$ cat src/rtl/k16_panel_mux.sv
// Panel-side end of the K16 front-panel nibble link: reassembles LED frames with
// tear-free commit, debounces the panel switches and serves them back per nibble address.
module k16_panel_mux #(
  parameter int unsigned DEBOUNCE_CYCLES = 250000,
  parameter int unsigned LINK_TIMEOUT    = 2500000
) (
  input  logic        clk,
  input  logic        reset_n,
  input  logic        io_clk,
  input  logic [2:0]  io_addr,
  input  logic [3:0]  io_leds,
  output logic [3:0]  io_switches,
  output logic [2:0]  io_reg_switches,
  input  logic [15:0] sw_addr,
  input  logic [15:0] sw_ctrl_n,
  input  logic [2:0]  sw_reg,
  output logic [15:0] addr_leds,
  output logic [15:0] data_leds,
  output logic        frame_done,
  output logic        link_ok
);

  localparam int unsigned DbW = (DEBOUNCE_CYCLES > 1) ? $clog2(DEBOUNCE_CYCLES) : 1;
  localparam int unsigned ToW = $clog2(LINK_TIMEOUT + 1);
  localparam logic [DbW-1:0] DbLast  = DbW'(DEBOUNCE_CYCLES - 1);
  localparam logic [ToW-1:0] ToLimit = ToW'(LINK_TIMEOUT);
  // Switch vector layout: {sw_reg, sw_ctrl_n, sw_addr}
  localparam logic [34:0] SwRst = {3'b000, 16'hFFFF, 16'h0000};

  typedef enum logic [0:0] {StHunt, StRecv} state_e;

  // ---------------------------------------------------------------------------
  // Link input synchronisers
  // ---------------------------------------------------------------------------
  logic       io_clk_s1_q, io_clk_s2_q, io_clk_prev_q;
  logic [2:0] io_addr_s1_q, io_addr_s2_q;
  logic [3:0] io_leds_s1_q, io_leds_s2_q;

  always_ff @(posedge clk or negedge reset_n) begin
    if (!reset_n) begin
      io_clk_s1_q   <= 1'b0;
      io_clk_s2_q   <= 1'b0;
      io_clk_prev_q <= 1'b0;
      io_addr_s1_q  <= 3'd0;
      io_addr_s2_q  <= 3'd0;
      io_leds_s1_q  <= 4'd0;
      io_leds_s2_q  <= 4'd0;
    end else begin
      io_clk_s1_q   <= io_clk;
      io_clk_s2_q   <= io_clk_s1_q;
      io_clk_prev_q <= io_clk_s2_q;
      io_addr_s1_q  <= io_addr;
      io_addr_s2_q  <= io_addr_s1_q;
      io_leds_s1_q  <= io_leds;
      io_leds_s2_q  <= io_leds_s1_q;
    end
  end

  logic       fe;
  logic [2:0] idx;

  assign fe  = io_clk_prev_q & ~io_clk_s2_q;
  // io_leds carries the nibble for the previous address
  assign idx = io_addr_s2_q - 3'd1;

  // ---------------------------------------------------------------------------
  // Frame capture and commit
  // ---------------------------------------------------------------------------
  state_e         state_q, state_d;
  logic [2:0]     exp_idx_q, exp_idx_d;
  logic           valid_q, valid_d;
  logic [15:0]    addr_shadow_q, addr_shadow_d;
  logic [15:0]    data_shadow_q, data_shadow_d;
  logic [15:0]    addr_leds_q, addr_leds_d;
  logic [15:0]    data_leds_q, data_leds_d;
  logic           frame_done_q, frame_done_d;
  logic           link_ok_q, link_ok_d;
  logic [ToW-1:0] to_cnt_q, to_cnt_d;
  logic           seq_err;
  logic           timed_out;

  assign seq_err   = (idx != exp_idx_q);
  assign timed_out = (to_cnt_q == ToLimit);

  always_comb begin
    state_d       = state_q;
    exp_idx_d     = exp_idx_q;
    valid_d       = valid_q;
    addr_shadow_d = addr_shadow_q;
    data_shadow_d = data_shadow_q;
    addr_leds_d   = addr_leds_q;
    data_leds_d   = data_leds_q;
    frame_done_d  = 1'b0;
    link_ok_d     = link_ok_q;
    to_cnt_d      = to_cnt_q;

    if (fe) begin
      // A falling edge always wins over a coincident timeout expiry
      to_cnt_d  = '0;
      exp_idx_d = idx + 3'd1;
      if (!idx[2]) begin
        addr_shadow_d[{idx[1:0], 2'b00} +: 4] = io_leds_s2_q;
      end else begin
        data_shadow_d[{idx[1:0], 2'b00} +: 4] = io_leds_s2_q;
      end

      unique case (state_q)
        StHunt: begin
          if (idx == 3'd0) begin
            state_d = StRecv;
            valid_d = 1'b1;
          end
        end
        StRecv: begin
          if (seq_err) begin
            state_d   = StHunt;
            valid_d   = 1'b0;
            link_ok_d = 1'b0;
          end else if (idx == 3'd7 && valid_q) begin
            addr_leds_d  = addr_shadow_d;
            data_leds_d  = data_shadow_d;
            frame_done_d = 1'b1;
            link_ok_d    = 1'b1;
            valid_d      = 1'b1;
          end
        end
        default: state_d = StHunt;
      endcase
    end else if (timed_out) begin
      state_d   = StHunt;
      valid_d   = 1'b0;
      link_ok_d = 1'b0;
    end else begin
      to_cnt_d = to_cnt_q + 1'b1;
    end
  end

  always_ff @(posedge clk or negedge reset_n) begin
    if (!reset_n) begin
      state_q       <= StHunt;
      exp_idx_q     <= 3'd0;
      valid_q       <= 1'b0;
      addr_shadow_q <= 16'h0000;
      data_shadow_q <= 16'h0000;
      addr_leds_q   <= 16'h0000;
      data_leds_q   <= 16'h0000;
      frame_done_q  <= 1'b0;
      link_ok_q     <= 1'b0;
      to_cnt_q      <= '0;
    end else begin
      state_q       <= state_d;
      exp_idx_q     <= exp_idx_d;
      valid_q       <= valid_d;
      addr_shadow_q <= addr_shadow_d;
      data_shadow_q <= data_shadow_d;
      addr_leds_q   <= addr_leds_d;
      data_leds_q   <= data_leds_d;
      frame_done_q  <= frame_done_d;
      link_ok_q     <= link_ok_d;
      to_cnt_q      <= to_cnt_d;
    end
  end

  assign addr_leds  = addr_leds_q;
  assign data_leds  = data_leds_q;
  assign frame_done = frame_done_q;
  assign link_ok    = link_ok_q;

  // ---------------------------------------------------------------------------
  // Switch debounce and serving
  // ---------------------------------------------------------------------------
  logic [DbW-1:0] tick_cnt_q, tick_cnt_d;
  logic           tick;
  logic [34:0]    sw_raw;
  logic [34:0]    sample_q, sample_d;
  logic [34:0]    deb_q, deb_d;
  logic [34:0]    sw_diff;
  logic [31:0]    serve_vec;
  logic [3:0]     io_switches_q, io_switches_d;
  logic [2:0]     io_reg_switches_q, io_reg_switches_d;

  assign tick    = (tick_cnt_q == DbLast);
  assign sw_raw  = {sw_reg, sw_ctrl_n, sw_addr};
  assign sw_diff = sw_raw ^ sample_q;

  always_comb begin
    tick_cnt_d = tick ? '0 : tick_cnt_q + 1'b1;
    sample_d   = sample_q;
    deb_d      = deb_q;
    if (tick) begin
      sample_d = sw_raw;
      // Per bit: accept the new value only if it matches the previous sample
      deb_d    = (deb_q & sw_diff) | (sw_raw & ~sw_diff);
    end
  end

  assign serve_vec         = deb_q[31:0];
  assign io_switches_d     = serve_vec[{io_addr_s2_q, 2'b00} +: 4];
  assign io_reg_switches_d = deb_q[34:32];

  always_ff @(posedge clk or negedge reset_n) begin
    if (!reset_n) begin
      tick_cnt_q        <= '0;
      sample_q          <= SwRst;
      deb_q             <= SwRst;
      io_switches_q     <= 4'h0;
      io_reg_switches_q <= 3'd0;
    end else begin
      tick_cnt_q        <= tick_cnt_d;
      sample_q          <= sample_d;
      deb_q             <= deb_d;
      io_switches_q     <= io_switches_d;
      io_reg_switches_q <= io_reg_switches_d;
    end
  end

  assign io_switches     = io_switches_q;
  assign io_reg_switches = io_reg_switches_q;

endmodule

$ cat config.mk
export PLATFORM = ihp-sg13g2
export DESIGN_NAME = k16_panel_mux
export DESIGN_NICKNAME = d
export VERILOG_FILES = /design/src/rtl/k16_panel_mux.sv
export SDC_FILE = /design/constraint.sdc
export NUM_CORES = 1
export LEC_CHECK = 0
export BUFFER_PORTS_ARGS = -buffer_cell sg13g2_buf_2
export CORE_ASPECT_RATIO = 1.1
export CORE_MARGIN = 22
export CORE_UTILIZATION = 58
export CTS_CLUSTER_DIAMETER = 80
export DETAILED_ROUTE_END_ITERATION = 8
export GPL_TIMING_DRIVEN = 0
export PLACE_DENSITY_LB_ADDON = 0.15
export SETUP_SLACK_MARGIN = 0.2
export SLEW_MARGIN = 20
export SYNTH_ARGS = -nofsm -noshare
export SYNTH_HDL_FRONTEND = slang
export SYNTH_SLANG_ARGS = --single-unit
$ cat constraint.sdc
create_clock -name clk -period 1.6 [get_ports clk]
set_input_delay 0.16 -clock clk [delete_from_list [all_inputs] [get_ports clk]]
set_output_delay 0.16 -clock clk [all_outputs]
set_load 0.02 [all_outputs]
$ cat ihp-sg13g2_excerpts/config.mk
# From ihp-sg13g2/config.mk (excerpt)
# A value set with ?= is a default, which the design's own settings replace.
export DONT_USE_CELLS += \
sg13g2_lgcp_1 \
sg13g2_sighold \
sg13g2_slgcp_1 \
sg13g2_dfrbp_2
export CORE_MARGIN ?= 17.5
export PLACE_DENSITY ?= 0.65
export MIN_ROUTING_LAYER    ?= Metal2
export MAX_ROUTING_LAYER    ?= Metal5
$ cat ihp-sg13g2_excerpts/tech.lef
# From ihp-sg13g2/lef/sg13g2_tech.lef (excerpt)
LAYER Metal1
  TYPE ROUTING ;
  DIRECTION HORIZONTAL ;
  PITCH 0.42 ;
  WIDTH 0.16 ;
END Metal1
LAYER Metal2
  TYPE ROUTING ;
  DIRECTION VERTICAL ;
  PITCH 0.48 ;
  WIDTH 0.20 ;
END Metal2
LAYER Metal3
  TYPE ROUTING ;
  DIRECTION HORIZONTAL ;
  PITCH 0.42 ;
  WIDTH 0.20 ;
END Metal3
LAYER Metal4
  TYPE ROUTING ;
  DIRECTION VERTICAL ;
  PITCH 0.48 ;
  WIDTH 0.20 ;
END Metal4
LAYER Metal5
  TYPE ROUTING ;
  DIRECTION HORIZONTAL ;
  PITCH 0.42 ;
  WIDTH 0.20 ;
END Metal5
# From ihp-sg13g2/lef/sg13g2_stdcell.lef (excerpt)
SITE CoreSite
  CLASS CORE ;
  SIZE 0.48 BY 3.78 ;
END CoreSite
$ cat ihp-sg13g2_excerpts/setRC.tcl
# From ihp-sg13g2/setRC.tcl (excerpt)
# kohm/um and pF/um, for estimates until the routed wires are extracted.
set_layer_rc -layer Metal2 -resistance 2.53519E-03 -capacitance 1.69121E-04
set_layer_rc -layer Metal3 -resistance 1.54329E-03 -capacitance 1.82832E-04
set_layer_rc -layer Metal4 -resistance 6.31424E-04 -capacitance 1.66454E-04
set_layer_rc -layer Metal5 -resistance 6.84051E-04 -capacitance 8.57431E-05
set_wire_rc -signal -resistance 2.07259E-03 -capacitance 1.73072E-04
set_wire_rc -clock -resistance 2.48603E-03 -capacitance 1.44812E-04
$ cat ihp-sg13g2_excerpts/cells.lib
/* Excerpt of the cell library that the flow read, with its values unchanged. It holds, for a
   selection of cell families, the type with the most instances after synthesis of run 1. Some cells
   of the worst setup path after synthesis of run 1 are included. Some of that path's arcs have
   their delay table, with only the index points near the path's slews and loads. Further tables are
   examples, with their first few index points only. Everything else is left out. */
/* ihp-sg13g2/lib/sg13g2_stdcell_typ_1p20V_25C.lib */
library (sg13g2_stdcell_typ_1p20V_25C) {
  delay_model : table_lookup;
  capacitive_load_unit (1,pf);
  leakage_power_unit : "1pW";
  time_unit : "1ns";
  voltage_unit : "1V";
  input_threshold_pct_fall : 50;
  input_threshold_pct_rise : 50;
  nom_temperature : 25;
  nom_voltage : 1.2;
  output_threshold_pct_fall : 50;
  output_threshold_pct_rise : 50;
  slew_lower_threshold_pct_fall : 20;
  slew_lower_threshold_pct_rise : 20;
  slew_upper_threshold_pct_fall : 80;
  slew_upper_threshold_pct_rise : 80;
  operating_conditions (sg13g2_stdcell_typ_1p20V_25C) {
    process : 1;
    temperature : 25;
    voltage : 1.2;
  }
  lu_table_template (TIMING_DELAY_7x7ds1) {
    variable_1 : input_net_transition;
    variable_2 : total_output_net_capacitance;
  }
  power_lut_template (passive_POWER_7x1ds1) {
    variable_1 : input_transition_time;
  }
  cell (sg13g2_buf_8) {
    area : 23.5872;
    pin (X) {
      direction : "output";
      function : "A";
      timing () {
        related_pin : "A";
        timing_sense : positive_unate;
        timing_type : combinational;
        cell_rise (TIMING_DELAY_7x7ds1) {
          index_1 ("0.0186, 0.0966");
          index_2 ("0.001, 0.1872");
          values ( \
            "0.0558704, 0.128711", \
            "0.0936785, 0.167695" \
          );
        }
      }
    }
    pin (A) {
      direction : "input";
      capacitance : 0.00856578;
    }
  }
  cell (sg13g2_dfrbpq_1) {
    area : 48.9888;
    cell_leakage_power : 510.516;
    pin (Q) {
      direction : "output";
      function : "IQ";
      timing () {
        related_pin : "CLK";
        timing_sense : non_unate;
        timing_type : rising_edge;
        cell_rise (TIMING_DELAY_7x7ds1) {
          index_1 ("0.0186, 0.0966, 0.174");
          index_2 ("0.001, 0.0234, 0.039");
          values ( \
            "0.156312, 0.221556, 0.264872", \
            "0.193883, 0.259702, 0.303134", \
            "0.219552, 0.28525, 0.328671" \
          );
        }
      }
    }
    pin (CLK) {
      direction : "input";
      capacitance : 0.00276968;
      internal_power () {
        rise_power (passive_POWER_7x1ds1) {
          index_1 ("0.0186, 0.0966, 0.174");
          values ( \
            "0.0110468, 0.0106605, 0.0106869" \
          );
        }
      }
    }
    pin (D) {
      direction : "input";
      capacitance : 0.00141962;
    }
    pin (RESET_B) {
      direction : "input";
      capacitance : 0.00508666;
    }
    ff (IQ,IQN) {
      clear : "RESET_B'";
      clocked_on : "CLK";
      next_state : "D";
    }
  }
  cell (sg13g2_mux2_1) {
    area : 18.144;
    cell_leakage_power : 246.339;
    pin (X) {
      direction : "output";
      function : "(!S*A0)+(S*A1)";
    }
    pin (A0) {
      direction : "input";
      capacitance : 0.00278055;
    }
    pin (A1) {
      direction : "input";
      capacitance : 0.00288461;
    }
    pin (S) {
      direction : "input";
      capacitance : 0.00505031;
    }
  }
  cell (sg13g2_nand3_1) {
    area : 9.072;
    cell_leakage_power : 87.1848;
    pin (Y) {
      direction : "output";
      function : "!(A*B*C)";
    }
    pin (A) {
      direction : "input";
      capacitance : 0.00287977;
    }
    pin (B) {
      direction : "input";
      capacitance : 0.00300949;
    }
    pin (C) {
      direction : "input";
      capacitance : 0.00297917;
    }
  }
  cell (sg13g2_nand4_1) {
    area : 10.8864;
    pin (Y) {
      direction : "output";
      function : "!(A*B*C*D)";
      timing () {
        related_pin : "C";
        timing_sense : negative_unate;
        timing_type : combinational;
        cell_fall (TIMING_DELAY_7x7ds1) {
          index_1 ("0.0966, 0.174");
          index_2 ("0.001, 0.0234, 0.039");
          values ( \
            "0.10484, 0.287102, 0.410026", \
            "0.122763, 0.31317, 0.436788" \
          );
        }
      }
    }
    pin (A) {
      direction : "input";
      capacitance : 0.00287103;
    }
    pin (B) {
      direction : "input";
      capacitance : 0.00301034;
    }
    pin (C) {
      direction : "input";
      capacitance : 0.00302907;
    }
    pin (D) {
      direction : "input";
      capacitance : 0.00299934;
    }
  }
  cell (sg13g2_nor2b_2) {
    area : 12.7008;
    pin (Y) {
      direction : "output";
      function : "!(A+!B_N)";
      timing () {
        related_pin : "B_N";
        timing_sense : positive_unate;
        timing_type : combinational;
        cell_rise (TIMING_DELAY_7x7ds1) {
          index_1 ("0.0186, 0.0966");
          index_2 ("0.001, 0.0468, 0.078");
          values ( \
            "0.0785573, 0.213982, 0.30378", \
            "0.116584, 0.252127, 0.34221" \
          );
        }
      }
    }
    pin (A) {
      direction : "input";
      capacitance : 0.00567165;
    }
    pin (B_N) {
      direction : "input";
      capacitance : 0.00268047;
    }
  }
  cell (sg13g2_o21ai_1) {
    area : 9.072;
    pin (Y) {
      direction : "output";
      function : "!((A1+A2)*B1)";
      timing () {
        related_pin : "A1";
        timing_sense : negative_unate;
        timing_type : combinational;
        cell_rise (TIMING_DELAY_7x7ds1) {
          index_1 ("0.0186, 0.0966, 0.174");
          index_2 ("0.001, 0.0234");
          values ( \
            "0.0668415, 0.223627", \
            "0.0953483, 0.256032", \
            "0.113884, 0.283765" \
          );
        }
      }
    }
    pin (A1) {
      direction : "input";
      capacitance : 0.00337155;
    }
    pin (A2) {
      direction : "input";
      capacitance : 0.0033406;
    }
    pin (B1) {
      direction : "input";
      capacitance : 0.00320963;
    }
  }
}
The excerpt's cells in the synthesized netlist of run 1

Cells by type:

| library cell                  | number | total area (µm²) |
|---|---|---|
| dfrbpq_1                      | 201    | 9846.7 |
| mux2_1                        | 113    | 2050.3 |
| nand3_1                       | 86     | 780.2 |
| o21ai_1                       | 64     | 580.6 |
| nand4_1                       | 14     | 152.4 |
| buf_8                         | 4      | 94.3 |
| nor2b_2                       | 1      | 12.7 |
| types not in the excerpt (22) | 289    | 2596.1 |
| total                         | 772    | 16113.4 |

Slew, load and delay along the worst setup path after synthesis of run 1

Ideal clock, no wire load.

Path kind: reg-to-reg
Clock arrival at the launching flip-flop: 0.0000 ns

Arc by arc:

| library cell | pins   | transitions | slew at the input (ns) | fanout | load capacitance (pF) | arc delay (ns) | arrival at the output (ns) |
|---|---|---|---|---|---|---|---|
| dfrbpq_1     | CLK->Q | rise->rise  | 0.0000                 | 1      | 0.0087                | 0.1698         | 0.1698 |
| buf_8        | A->X   | rise->rise  | 0.0467                 | 10     | 0.0361                | 0.0833         | 0.2531 |
| nor2b_2      | B_N->Y | rise->rise  | 0.0325                 | 6      | 0.0179                | 0.1354         | 0.3885 |
| a22oi_1      | B2->Y  | rise->fall  | 0.0923                 | 1      | 0.0033                | 0.0696         | 0.4581 |
| o21ai_1      | A1->Y  | fall->rise  | 0.0595                 | 4      | 0.0122                | 0.1612         | 0.6193 |
| nand4_1      | C->Y   | rise->fall  | 0.1580                 | 1      | 0.0036                | 0.1405         | 0.7598 |
| buf_4        | A->X   | fall->fall  | 0.0880                 | 7      | 0.0453                | 0.1269         | 0.8867 |
| buf_8        | A->X   | fall->fall  | 0.0502                 | 10     | 0.0500                | 0.0955         | 0.9822 |
| mux2_1       | S->X   | fall->rise  | 0.0350                 | 1      | 0.0014                | 0.1238         | 1.1060 |

Data arrival time: 1.1060 ns
Required time: 1.4812 ns
Path slack: 0.3752 ns

==> results.json, run 1 <==
{
  "ys_types": 29,
  "cts_max_level": 2,
  "utilization_pct": 73.0,
  "critPathKind": "reg2reg",
  "setup_viol": 0,
  "ys_seq_area_share_pct": 61.1,
  "routedWlPerCell_um": 29.3,
  "worstSetupPathDepth": 15,
  "synth_warnings": 1,
  "die_h_um": 219,
  "period_share_pct": 91.2,
  "yosys.area.top_type": "dfrbpq_1",
  "cts_max_path_buffers": 3,
  "outcome": "finished clean",
  "syn_to_final_growth_pct": 24.8,
  "timing.fmax_mhz": 686,
  "start_util_pct": 58.5,
  "clock_sinks": 201,
  "whs_ps": 23.0,
  "drv_cap": 0,
  "n_antenna_cell": 0,
  "insertion_delay_ps": 300,
  "cp_slowest_cell": "dfrbpq_1",
  "rows": 46,
  "ys_seq_elements": 201,
  "drc": 0,
  "grt_setup_unrepaired": "true",
  "nWellTaps": 0,
  "grt_pass1_wl_um": 46000,
  "p_leak_uw": 0.640,
  "die_w_um": 203,
  "track_usage_pct": 8.83,
  "synthCells": 772,
  "wl_um": 30100,
  "numPortBuffers": 85,
  "drv_fanout": 0,
  "avgSynthCellArea_um2": 20.9,
  "synth_area_um2": 16100,
  "worst_hold_path_type": "in2reg",
  "slowest_delay_ps": 190,
  "nFillCells": 1119,
  "crit_path_start_kind": "register",
  "via_count": 6436,
  "coreArea_um2": 27500,
  "cp_top_family": "buffers and inverters",
  "p_per_area_nw_per_um2": 591,
  "period_minus_slack_ps": 1460,
  "grt_pass1_vias": 6499,
  "gp_congestion": 0.536,
  "numCtsBuffers": 31,
  "regArea_um2": 9860,
  "slew_headroom_pct": 88.4,
  "r2r-start": "io_addr_s2_q[1]$_DFF_PN0_",
  "clockRootBuffer": "buf_8",
  "antenna_found_initial": 0,
  "multi_input_area_um2": 5750,
  "worstPathArrival_ps": 1610,
  "hold_viol": 0,
  "finClkSkew_ps": 10.8,
  "crit_top_cell": "buf_1",
  "path_cells": "buf_8 > buf_16 > nor2b_2 > a22oi_1 > o21ai_1 > buf_1 > buf_1 > buf_1 > buf_1 > buf_1 > buf_1 > buf_1 > buf_2 > a22oi_1 > o21ai_1",
  "avgViaCountPerCell": 6.28,
  "hp-start": "sw_ctrl_n[12]",
  "drt-pass1-iter-count": 4,
  "setup.worst_path.start": "io_addr_s2_q[1]$_DFF_PN0_",
  "grt_overflow": 0,
  "fin_nets": 1068,
  "drtAntennaViolNets": 0,
  "cts.clk_slew.worst_paths_ps": 30,
  "pin_count": 86,
  "end_kind": "register",
  "design.die.area_um2": 44400,
  "drive_gt1_share_pct": 19.9,
  "synth_area_leaders": "dfrbpq_1, mux2_1, nand3_1",
  "hpwl_um": 21900,
  "tritoncts": "built",
  "peakVddDrop_mv": 15.2,
  "crit_buf_inv": 10,
  "reg2reg_depth": 15,
  "synth.top_cell.area_share_pct": 61.1,
  "syn_nets": 817,
  "hold_depth": 2,
  "final_max_slew_viol_count": 0,
  "worst_pin_slew_ps": 292,
  "grt_start_max_net_pins": 9,
  "cp_max_fo": 7,
  "crit_required_ps": 1750,
  "drt_iter0_drc": 287
}
[worst paths after layout]
check	slack (ps)	to
min in group asynchronous	420	io_switches[3]$_DFF_PN0_
min	20	sample_q[28]$_DFFE_PN1P_
min reg2reg	190	io_leds_s2_q[0]$_DFF_PN0_
max	140	state_q$_DFFE_PN0P_
max in group asynchronous	420	data_leds[11]$_DFFE_PN0P_
max reg2reg	140	state_q$_DFFE_PN0P_
[kinds of logic after synthesis]
| family | synth area share (%) |
|---|---|
| DFF | 61.1 |
| muxes | 13.0 |
| and+or+nand+nor | 13.8 |
| AOI/OAI and AO/OA | 5.01 |
| xor gates and xnor gates | 3.24 |
| buffers and inverters | 3.86 |
[through the flow]
stage	setup TNS (ps)	cell area, um^2	setup slack (ps)	total power, uW	cells
2_1_floorplan	0	16100	375	7340	772
3_3_place_gp	-215910	16900	-1120	7570	857
3_5_place_dp	-9690	17400	-295	7590	923
4_1_cts	0	19400	201	11900	988
5_1_grt	0	20100	56.6	12100	1025
6_report	0	20100	141	11900	1025
[sequential cells by signal (all words and copies together), names as in the netlist, 3 cells and up]
signal and count:
deb_q 35, sample_q 35, to_cnt_q 22, tick_cnt_q 18, addr_leds 16, addr_shadow_q 16
data_leds 16, data_shadow_q 12, io_leds_s1_q 4, io_leds_s2_q 4, io_switches 4, exp_idx_q 3
io_addr_s1_q 3, io_addr_s2_q 3, io_reg_switches 3
[cell usage in the layout (no fill, tap or decap), types with 27 or more instances in the layout]
cell type    n
buf_1      108
buf_16      34
buf_2      104
buf_8       27
dfrbpq_1   192
inv_1       34
mux2_1     113
nand2_1     59
nand3_1     86
nor2_1      37
o21ai_1     64
[routing by layer]
metal / routed length (um) / track usage, % / vias to the layer above / part of all wire, %
Metal2: 16700 / 23.1 / 2975 / 56
Metal3: 12600 / 13.3 / 107 / 42
Metal5: 33 / 0 / - / 0.11
Metal1: - / - / 3352 / -
Metal4: 767 / 0 / 2 / 2.6
[worst register-to-register path, delay by kind of cell (launching register included)]
kind                   cells  stage delay (ps)
buffers and inverters     10              690
AOI/OAI and AO/OA          4              320
DFF                        1              190
and+or+nand+nor            1              120
[report_power, final]
part           internal [uW]  switching (uW)
registers               6890             103
clock network           2850            1430
logic                    327             286
total                  10100            1820
[layout make-up]
| type | instances | area share (%) |
|---|---|---|
| clock buffers | 34 | 7.13 |
| inverters | 33 | 0.893 |
| flip-flops and latches | 201 | 49.0 |
| clock inverters | 1 | 0.0271 |
| repair buffers | 218 | 11.6 |
| multi-input cells | 491 | 28.6 |
| plain buffers | 47 | 2.77 |
[synthesized netlist by cell type]
cell,count
dfrbpq_1,201
nand3_1,86
nand2b_1,12
nor4_2,2
o21ai_1,64
xnor2_1,19
a21oi_1,8
buf_4,3
buf_1,32
nor2b_2,1
xor2_1,17
nor3_1,7
a221oi_1,2
or4_1,5
nor2_1,42
buf_8,4
nand4_1,14
a21o_1,3
nor2b_1,10
mux4_1,1
a22oi_1,8
nand2_1,65
inv_1,33
nor4_1,6
buf_2,8
mux2_1,113
and2_1,4
and4_1,1
or2_1,1
[timing repair]
action,in CTS,in global routing
hold endpoints to repair,15,2
endpoints found under the setup margin,136,119
hold buffers,15,2
resized for setup,61,51
setup buffers,15,35
pin swaps,6,14
No activity file was read; power rests on OpenSTA's default activity.
==> run 2: changes to the inputs <==
--- a/config.mk
+++ b/config.mk
@@ -8,7 +8,8 @@
 export BUFFER_PORTS_ARGS = -buffer_cell sg13g2_buf_2
 export CORE_ASPECT_RATIO = 1.1
 export CORE_MARGIN = 22
-export CORE_UTILIZATION = 58
+export CORE_UTILIZATION = 59
+export CTS_BUF_LIST = sg13g2_buf_2
 export CTS_CLUSTER_DIAMETER = 80
 export DETAILED_ROUTE_END_ITERATION = 8
 export GPL_TIMING_DRIVEN = 0
==> run 2 against run 1 <==
Clock power is 66% lower. Register-to-register slack hardly changed. Non-clock buffer count is 27 higher. Critical path type unchanged.
==> results.json, run 2 (synthesis results as in run 1) <==
{
  "design.die.area_um2": 43800,
  "die_w_um": 202,
  "crit_required_ps": 1860,
  "hold_depth": 0,
  "worstPathArrival_ps": 1700,
  "final_cell_mix": "dfrbpq_1, buf_2, mux2_1",
  "finClkSkew_ps": 34.7,
  "grt_start_max_net_pins": 9,
  "nWellTaps": 0,
  "finalNonFillerCells": 1052,
  "rrSetupSlack_ps": 150,
  "numPortBuffers": 85,
  "placed_cells": 921,
  "crit_path_start_kind": "register",
  "timing.fmax_mhz": 690,
  "rows": 45,
  "nFillCells": 1091,
  "fin_nets": 1095,
  "drv_cap": 0,
  "drv_fanout": 0,
  "via_count": 6605,
  "cts_max_level": 2,
  "drt_iter0_drc": 283,
  "peakVddDrop_mv": 7.90,
  "cts_max_path_buffers": 3,
  "wl_metal4_um": 848,
  "final_max_slew_viol_count": 0,
  "end_kind": "register",
  "power_uw": 9000,
  "outcome": "finished clean",
  "wl_um": 30400,
  "hpwl_um": 21900,
  "p_per_area_nw_per_um2": 458,
  "p_leak_uw": 0.600,
  "numCtsBuffers": 31,
  "period_minus_slack_ps": 1450,
  "wl_metal2_um": 16900,
  "tritoncts": "built",
  "grt_pass1_vias": 6764,
  "grt_overflow": 0,
  "pin_count": 86,
  "drt-pass1-iter-count": 4,
  "grt_pass1_wl_um": 46300,
  "top_regs": "deb_q: 35 flops, sample_q: 35 flops, to_cnt_q: 22 flops",
  "reg2reg_depth": 13,
  "routedWlPerCell_um": 28.9,
  "antenna_found_initial": 0,
  "track_usage_pct": 8.92,
  "whs_ps": 181,
  "hold_viol": 0,
  "gp_congestion": 0.515,
  "mostFrequentLayoutCell": "dfrbpq_1",
  "worst_pin_slew_ps": 295,
  "cts.clk_slew.worst_paths_ps": 90,
  "clockRootBuffer": "buf_2",
  "slew_headroom_pct": 88.2,
  "hp-start": "io_leds_s1_q[3]$_DFF_PN0_",
  "clock_sinks": 201,
  "avgViaCountPerCell": 6.28,
  "grt_setup_unrepaired": "true",
  "die_h_um": 217,
  "period_share_pct": 90.5,
  "drc": 0,
  "n_antenna_cell": 0,
  "drive_gt1_share_pct": 20.0,
  "r2r-start": "io_addr_s2_q[2]$_DFF_PN0_",
  "dr_wl_metal3_um": 12500,
  "syn_to_final_growth_pct": 21.9,
  "cp_max_fo": 4,
  "start_util_pct": 60.2,
  "setup_viol": 0,
  "insertion_delay_ps": 400,
  "drtAntennaViolNets": 0,
  "coreArea_um2": 26800,
  "reg2reg_to": "link_ok$_DFFE_PN0P_",
  "hold_end": "io_leds_s2_q[3]$_DFF_PN0_",
  "worst_hold_path_type": "reg2reg",
  "critPathKind": "reg2reg"
}
-- run 2: cell count changes in the layout (fill, tap and decap cells not counted), moves of 2 or more --
cell	delta
buf_8	-10
dfrbpq_1	-3
buf_16	-22
buf_1	-2
dlygate4sd3_1	+26
dfrbpq_2	+3
nor2_2	-2
buf_2	+29
nor2_1	+2
buf_4	+5
-- run 2: per-layer routing --
metal / GRT usage (%) / part of all wire, %
Metal5: 0 / 0.043
Metal3: 13.5 / 41
Metal2: 23.1 / 56
Metal4: 0 / 2.8
-- run 2: critical path: stages (launching register included) --
cell	delay, ps
dfrbpq_1	250
xor2_1	170
nand4_1	150
o21ai_1	80
buf_1	100
buf_1	70
buf_1	60
buf_1	60
buf_2	60
buf_1	60
buf_1	60
buf_2	80
nor2b_1	40
o21ai_1	70
-- run 2: worst max-delay path by stage --
stage	from	end	slack [ps]	cells past startpoint
after floorplan	io_addr_s2_q[1]$_DFF_PN0_	addr_leds[0]$_DFFE_PN0P_	380	8
after global placement	reset_n	to_cnt_q[9]$_DFFE_PN0P_	-1130	1
after detailed placement	io_addr_s2_q[1]$_DFF_PN0_	data_leds[10]$_DFFE_PN0P_	-310	10
after CTS	io_addr_s2_q[1]$_DFF_PN0_	link_ok$_DFFE_PN0P_	200	15
after global routing	io_addr_s2_q[2]$_DFF_PN0_	valid_q$_DFFE_PN0P_	9	13
final	io_addr_s2_q[2]$_DFF_PN0_	link_ok$_DFFE_PN0P_	150	13
-- run 2: area by class of cell --
type | count | area, um^2 | area share [%]
sequential | 201 | 9870 | 50.2
clock inverter | 2 | 23.6 | 0.120
clock buffer | 33 | 299 | 1.52
inverter | 33 | 180 | 0.914
multi-input combinational | 491 | 5750 | 29.3
buffer | 47 | 670 | 3.41
timing repair buffer | 245 | 2860 | 14.5
-- run 2: report_power, final --
part / internal, uW / switching, uW
Sequential: 6790 / 99.8
Clock: 426 / 1030
Combinational: 361 / 293
-- run 2: per-stage QoR --
stage | TNS [ps] | worst slack [ps] | utilization, % | cell area [um^2]
floorplan | 0 | 375 | - | 16100
global placement | -219040 | -1130 | 63.0 | 16900
detailed placement | -11590 | -308 | 64.8 | 17300
CTS | 0 | 201 | 70.5 | 18900
global route | 0 | 9.03 | 73.4 | 19600
finish | 0 | 152 | 73.4 | 19600
-- run 2: what timing repair did --
action	4_1_cts	5_1_grt
endpoints found under the hold margin	70	0
setup buffers	22	31
gates resized for setup	75	59
pin swaps	8	14
setup endpoints to repair	139	119
hold buffers	43	0
==> run 3: changes to the inputs <==
--- a/config.mk
+++ b/config.mk
@@ -5,9 +5,9 @@
 export SDC_FILE = /design/constraint.sdc
 export NUM_CORES = 1
 export LEC_CHECK = 0
+export ABC_AREA = 1
 export BUFFER_PORTS_ARGS = -buffer_cell sg13g2_buf_2
 export CORE_ASPECT_RATIO = 1.1
-export CORE_MARGIN = 22
 export CORE_UTILIZATION = 59
 export CTS_BUF_LIST = sg13g2_buf_2
 export CTS_CLUSTER_DIAMETER = 80
==> run 3 against run 2 <==
The run now ends with negative setup slack unresolved. Fmax shrank 26%. Non-clock buffer count up 120. Critical path depth grew 9. Design area is 11% higher. Worst setup slack worse by 510 ps. First-iteration DRC count is 120% higher. Clock-buffer cell count unchanged. Sequential power up 2%. Clock power increased by 4%. Critical endpoint is now tick_cnt_q[3]$_DFF_PN0_. Largest power group unchanged. Highest routed layer unchanged.
==> results.json, run 3 <==
{
  "outcome": "finished with violations",
  "failed_checks": "negative setup slack",
  "numCtsBuffers": 31,
  "p_per_area_nw_per_um2": 427,
  "antenna_found_initial": 0,
  "numPortBuffers": 85,
  "top_regs": "deb_q: 35 flops, sample_q: 35 flops, to_cnt_q: 22 flops",
  "die_h_um": 207,
  "worstPathArrival_ps": 2250,
  "synth_area_um2": 15900,
  "nWellTaps": 0,
  "fin_area_um2": 21700,
  "cts_max_level": 2,
  "insertion_delay_ps": 420,
  "drt_iter0_drc": 635,
  "synth_area_leaders": "dfrbpq_1, o21ai_1, mux2_1",
  "mostFrequentLayoutCell": "dfrbpq_1",
  "worst_pin_slew_ps": 285,
  "slowest_delay_ps": 210,
  "crit_required_ps": 1900,
  "setup_viol": 47,
  "synth.top_cell.area_share_pct": 63.4,
  "period_share_pct": 122,
  "cp_max_fo": 2,
  "drt-pass1-iter-count": 5,
  "grt_setup_unrepaired": "true",
  "p_int_uw": 7700,
  "yosys.area.top_type": "dfrbpq_1",
  "crit_path_start_kind": "register",
  "path_cells": "nand3_1 > buf_1 > buf_1 > buf_1 > buf_1 > buf_1 > buf_1 > buf_1 > buf_1 > buf_1 > buf_1 > buf_1 > buf_1 > buf_1 > buf_1 > buf_1 > buf_1 > buf_1 > buf_1 > buf_1 > buf_2 > xnor2_1",
  "syn_to_final_growth_pct": 37.0,
  "via_count": 8115,
  "crit_top_cell": "buf_1",
  "synthTopCellsByCount": "dfrbpq_1, o21ai_1, inv_1",
  "worst_hold_path_type": "in2reg",
  "p_clk_share_pct": 16.4,
  "cts.clk_slew.worst_paths_ps": 90,
  "avgViaCountPerCell": 6.38,
  "drive_gt1_share_pct": 27.6,
  "fin_nets": 1316,
  "ys_seq_elements": 205,
  "syn_nets": 908,
  "dpl_cell_area_um2": 17200,
  "rows": 45,
  "grt_start_max_net_pins": 9,
  "track_usage_pct": 10.6,
  "final_max_slew_viol_count": 0,
  "ys_seq_area_share_pct": 63.4,
  "cp_slowest_cell": "dfrbpq_2",
  "peakVddDrop_mv": 6.31,
  "die_w_um": 191,
  "drc": 0,
  "design.die.area_um2": 39600,
  "clock_sinks": 205,
  "coreArea_um2": 26500,
  "synth_ff_type": "dfrbpq_1",
  "avgSynthCellArea_um2": 18.4,
  "start_util_pct": 59.7,
  "timing.fmax_mhz": 511,
  "p_switching_uw": 1560,
  "synth.most_common_cell": "dfrbpq_1",
  "grt_overflow": 0,
  "grt_pass1_wl_um": 49700,
  "fin_setup_tns_ps": -5380,
  "n_antenna_cell": 0,
  "end_kind": "register",
  "comb_power_share_pct": 7.5,
  "hpwl_um": 21900,
  "ys_types": 24,
  "wl_um": 37300,
  "synth_warnings": 1,
  "final.setup.worst_slack_ps": -357,
  "pin_count": 86,
  "gp_congestion": 0.494,
  "clockRootBuffer": "buf_2",
  "synthCells": 863,
  "hold_viol": 0,
  "finClkSkew_ps": 29.7,
  "drv_cap": 0,
  "grt_pass1_vias": 7442,
  "slew_headroom_pct": 88.6,
  "period_minus_slack_ps": 1960,
  "power_frac_seq_pct": 76.1,
  "routedWlPerCell_um": 29.3,
  "tritoncts": "built",
  "swShare_pct": 16.9,
  "p_leak_uw": 0.522,
  "drtAntennaViolNets": 0,
  "cts_max_path_buffers": 3,
  "drv_fanout": 0,
  "final_cell_mix": "dfrbpq_1, buf_1, buf_2",
  "critPathKind": "reg2reg"
}
[run 3: cell types whose count changed in the layout (fill, tap and decap cells not counted), sizes merged, moves of 9 or more]
cell and delta:
xor2 -14, buf +120, o21ai +85, a22oi +26, inv +89, nor3 +23, a21oi +21, mux2 -73
nand3 -61, xnor2 -9, nand2 +19
[run 3: final timing paths]
check                                           from                   endpoint  slack [ps]  depth (start not counted)
max in group asynchronous                    reset_n  io_leds_s2_q[1]$_DFF_PN0_         690                          5
max                          tick_cnt_q[0]$_DFF_PN0_    tick_cnt_q[3]$_DFF_PN0_        -360                         22
min in group asynchronous                    reset_n   to_cnt_q[18]$_DFFE_PN0P_         220                          3
min reg2reg                io_leds_s1_q[1]$_DFF_PN0_  io_leds_s2_q[1]$_DFF_PN0_         210                          0
min                                       io_leds[2]  io_leds_s1_q[2]$_DFF_PN0_         200                          2
max reg2reg                  tick_cnt_q[0]$_DFF_PN0_    tick_cnt_q[3]$_DFF_PN0_        -360                         22
[run 3: layout make-up]
cell class	instances	area, um^2
Clock inverter	1	10.9
Inverter	123	726
Multi-Input combinational cell	498	5280
Fill cell	854	4820
Clock buffer	33	299
Buffer	37	804
Timing Repair Buffer	375	4530
Sequential cell	205	10100
[run 3: cells by family (layout without fill, tap and decap cells)]
family                 Yosys count  after routing  share of synthesized area [%]
multiplexers                    40             40                           4.58
XOR/XNOR                        13             13                           1.19
AO/OA/AOI/OAI                  212            212                           12.5
AND/OR/NAND/NOR                233            233                           12.4
buffers and inverters          160            569                           5.96
flip-flops                     205            205                           63.4
[run 3: critical path, delay by kind of cell, from the launching register on]
kind	cells	cell delay, ps
xor gates and xnor gates	1	80
DFF	1	210
buffers and inverters	20	1410
and+or+nand+nor	1	140
[run 3: layer usage]
metal / vias to the layer above / GRT usage, % / wire length, um
Metal5: - / 0 / 60
Metal4: 8 / 0.407 / 3080
Metal3: 414 / 15.4 / 14200
Metal1: 3851 / - / -
Metal2: 3842 / 28.0 / 19900
[run 3: power by group through the flow]
stage / Clock [uW] / Sequential, uW / Combinational, uW
4_1_cts: 1460 / 7040 / 653
3_5_place_dp: 0 / 7200 / 561
6_report: 1520 / 7040 / 696
3_3_place_gp: 0 / 7240 / 514
5_1_grt: 1670 / 7040 / 765
2_1_floorplan: 0 / 7190 / 323
[run 3: stage by stage]
| step | hold slack [ps] | std cells | power (uW) | utilization (%) | worst slack, ps |
|---|---|---|---|---|---|
| 2_1_floorplan | 184 | 863 | 7520 | - | -24.9 |
| 3_3_place_gp | 184 | 948 | 7750 | 63.0 | -1280 |
| 3_5_place_dp | 185 | 1019 | 7760 | 64.9 | -531 |
| 4_1_cts | 206 | 1211 | 9160 | 74.4 | -58.8 |
| 5_1_grt | 150 | 1272 | 9480 | 81.8 | -507 |
| 6_report | 198 | 1272 | 9260 | 81.8 | -357 |
[run 3: timing repair]
action                                  4_1_cts  5_1_grt
resized for setup                           118      198
hold buffers                                 43        0
endpoints found under the hold margin        75        0
pin swaps                                    27       69
endpoints found under the setup margin      146      156
setup buffers                               115       61
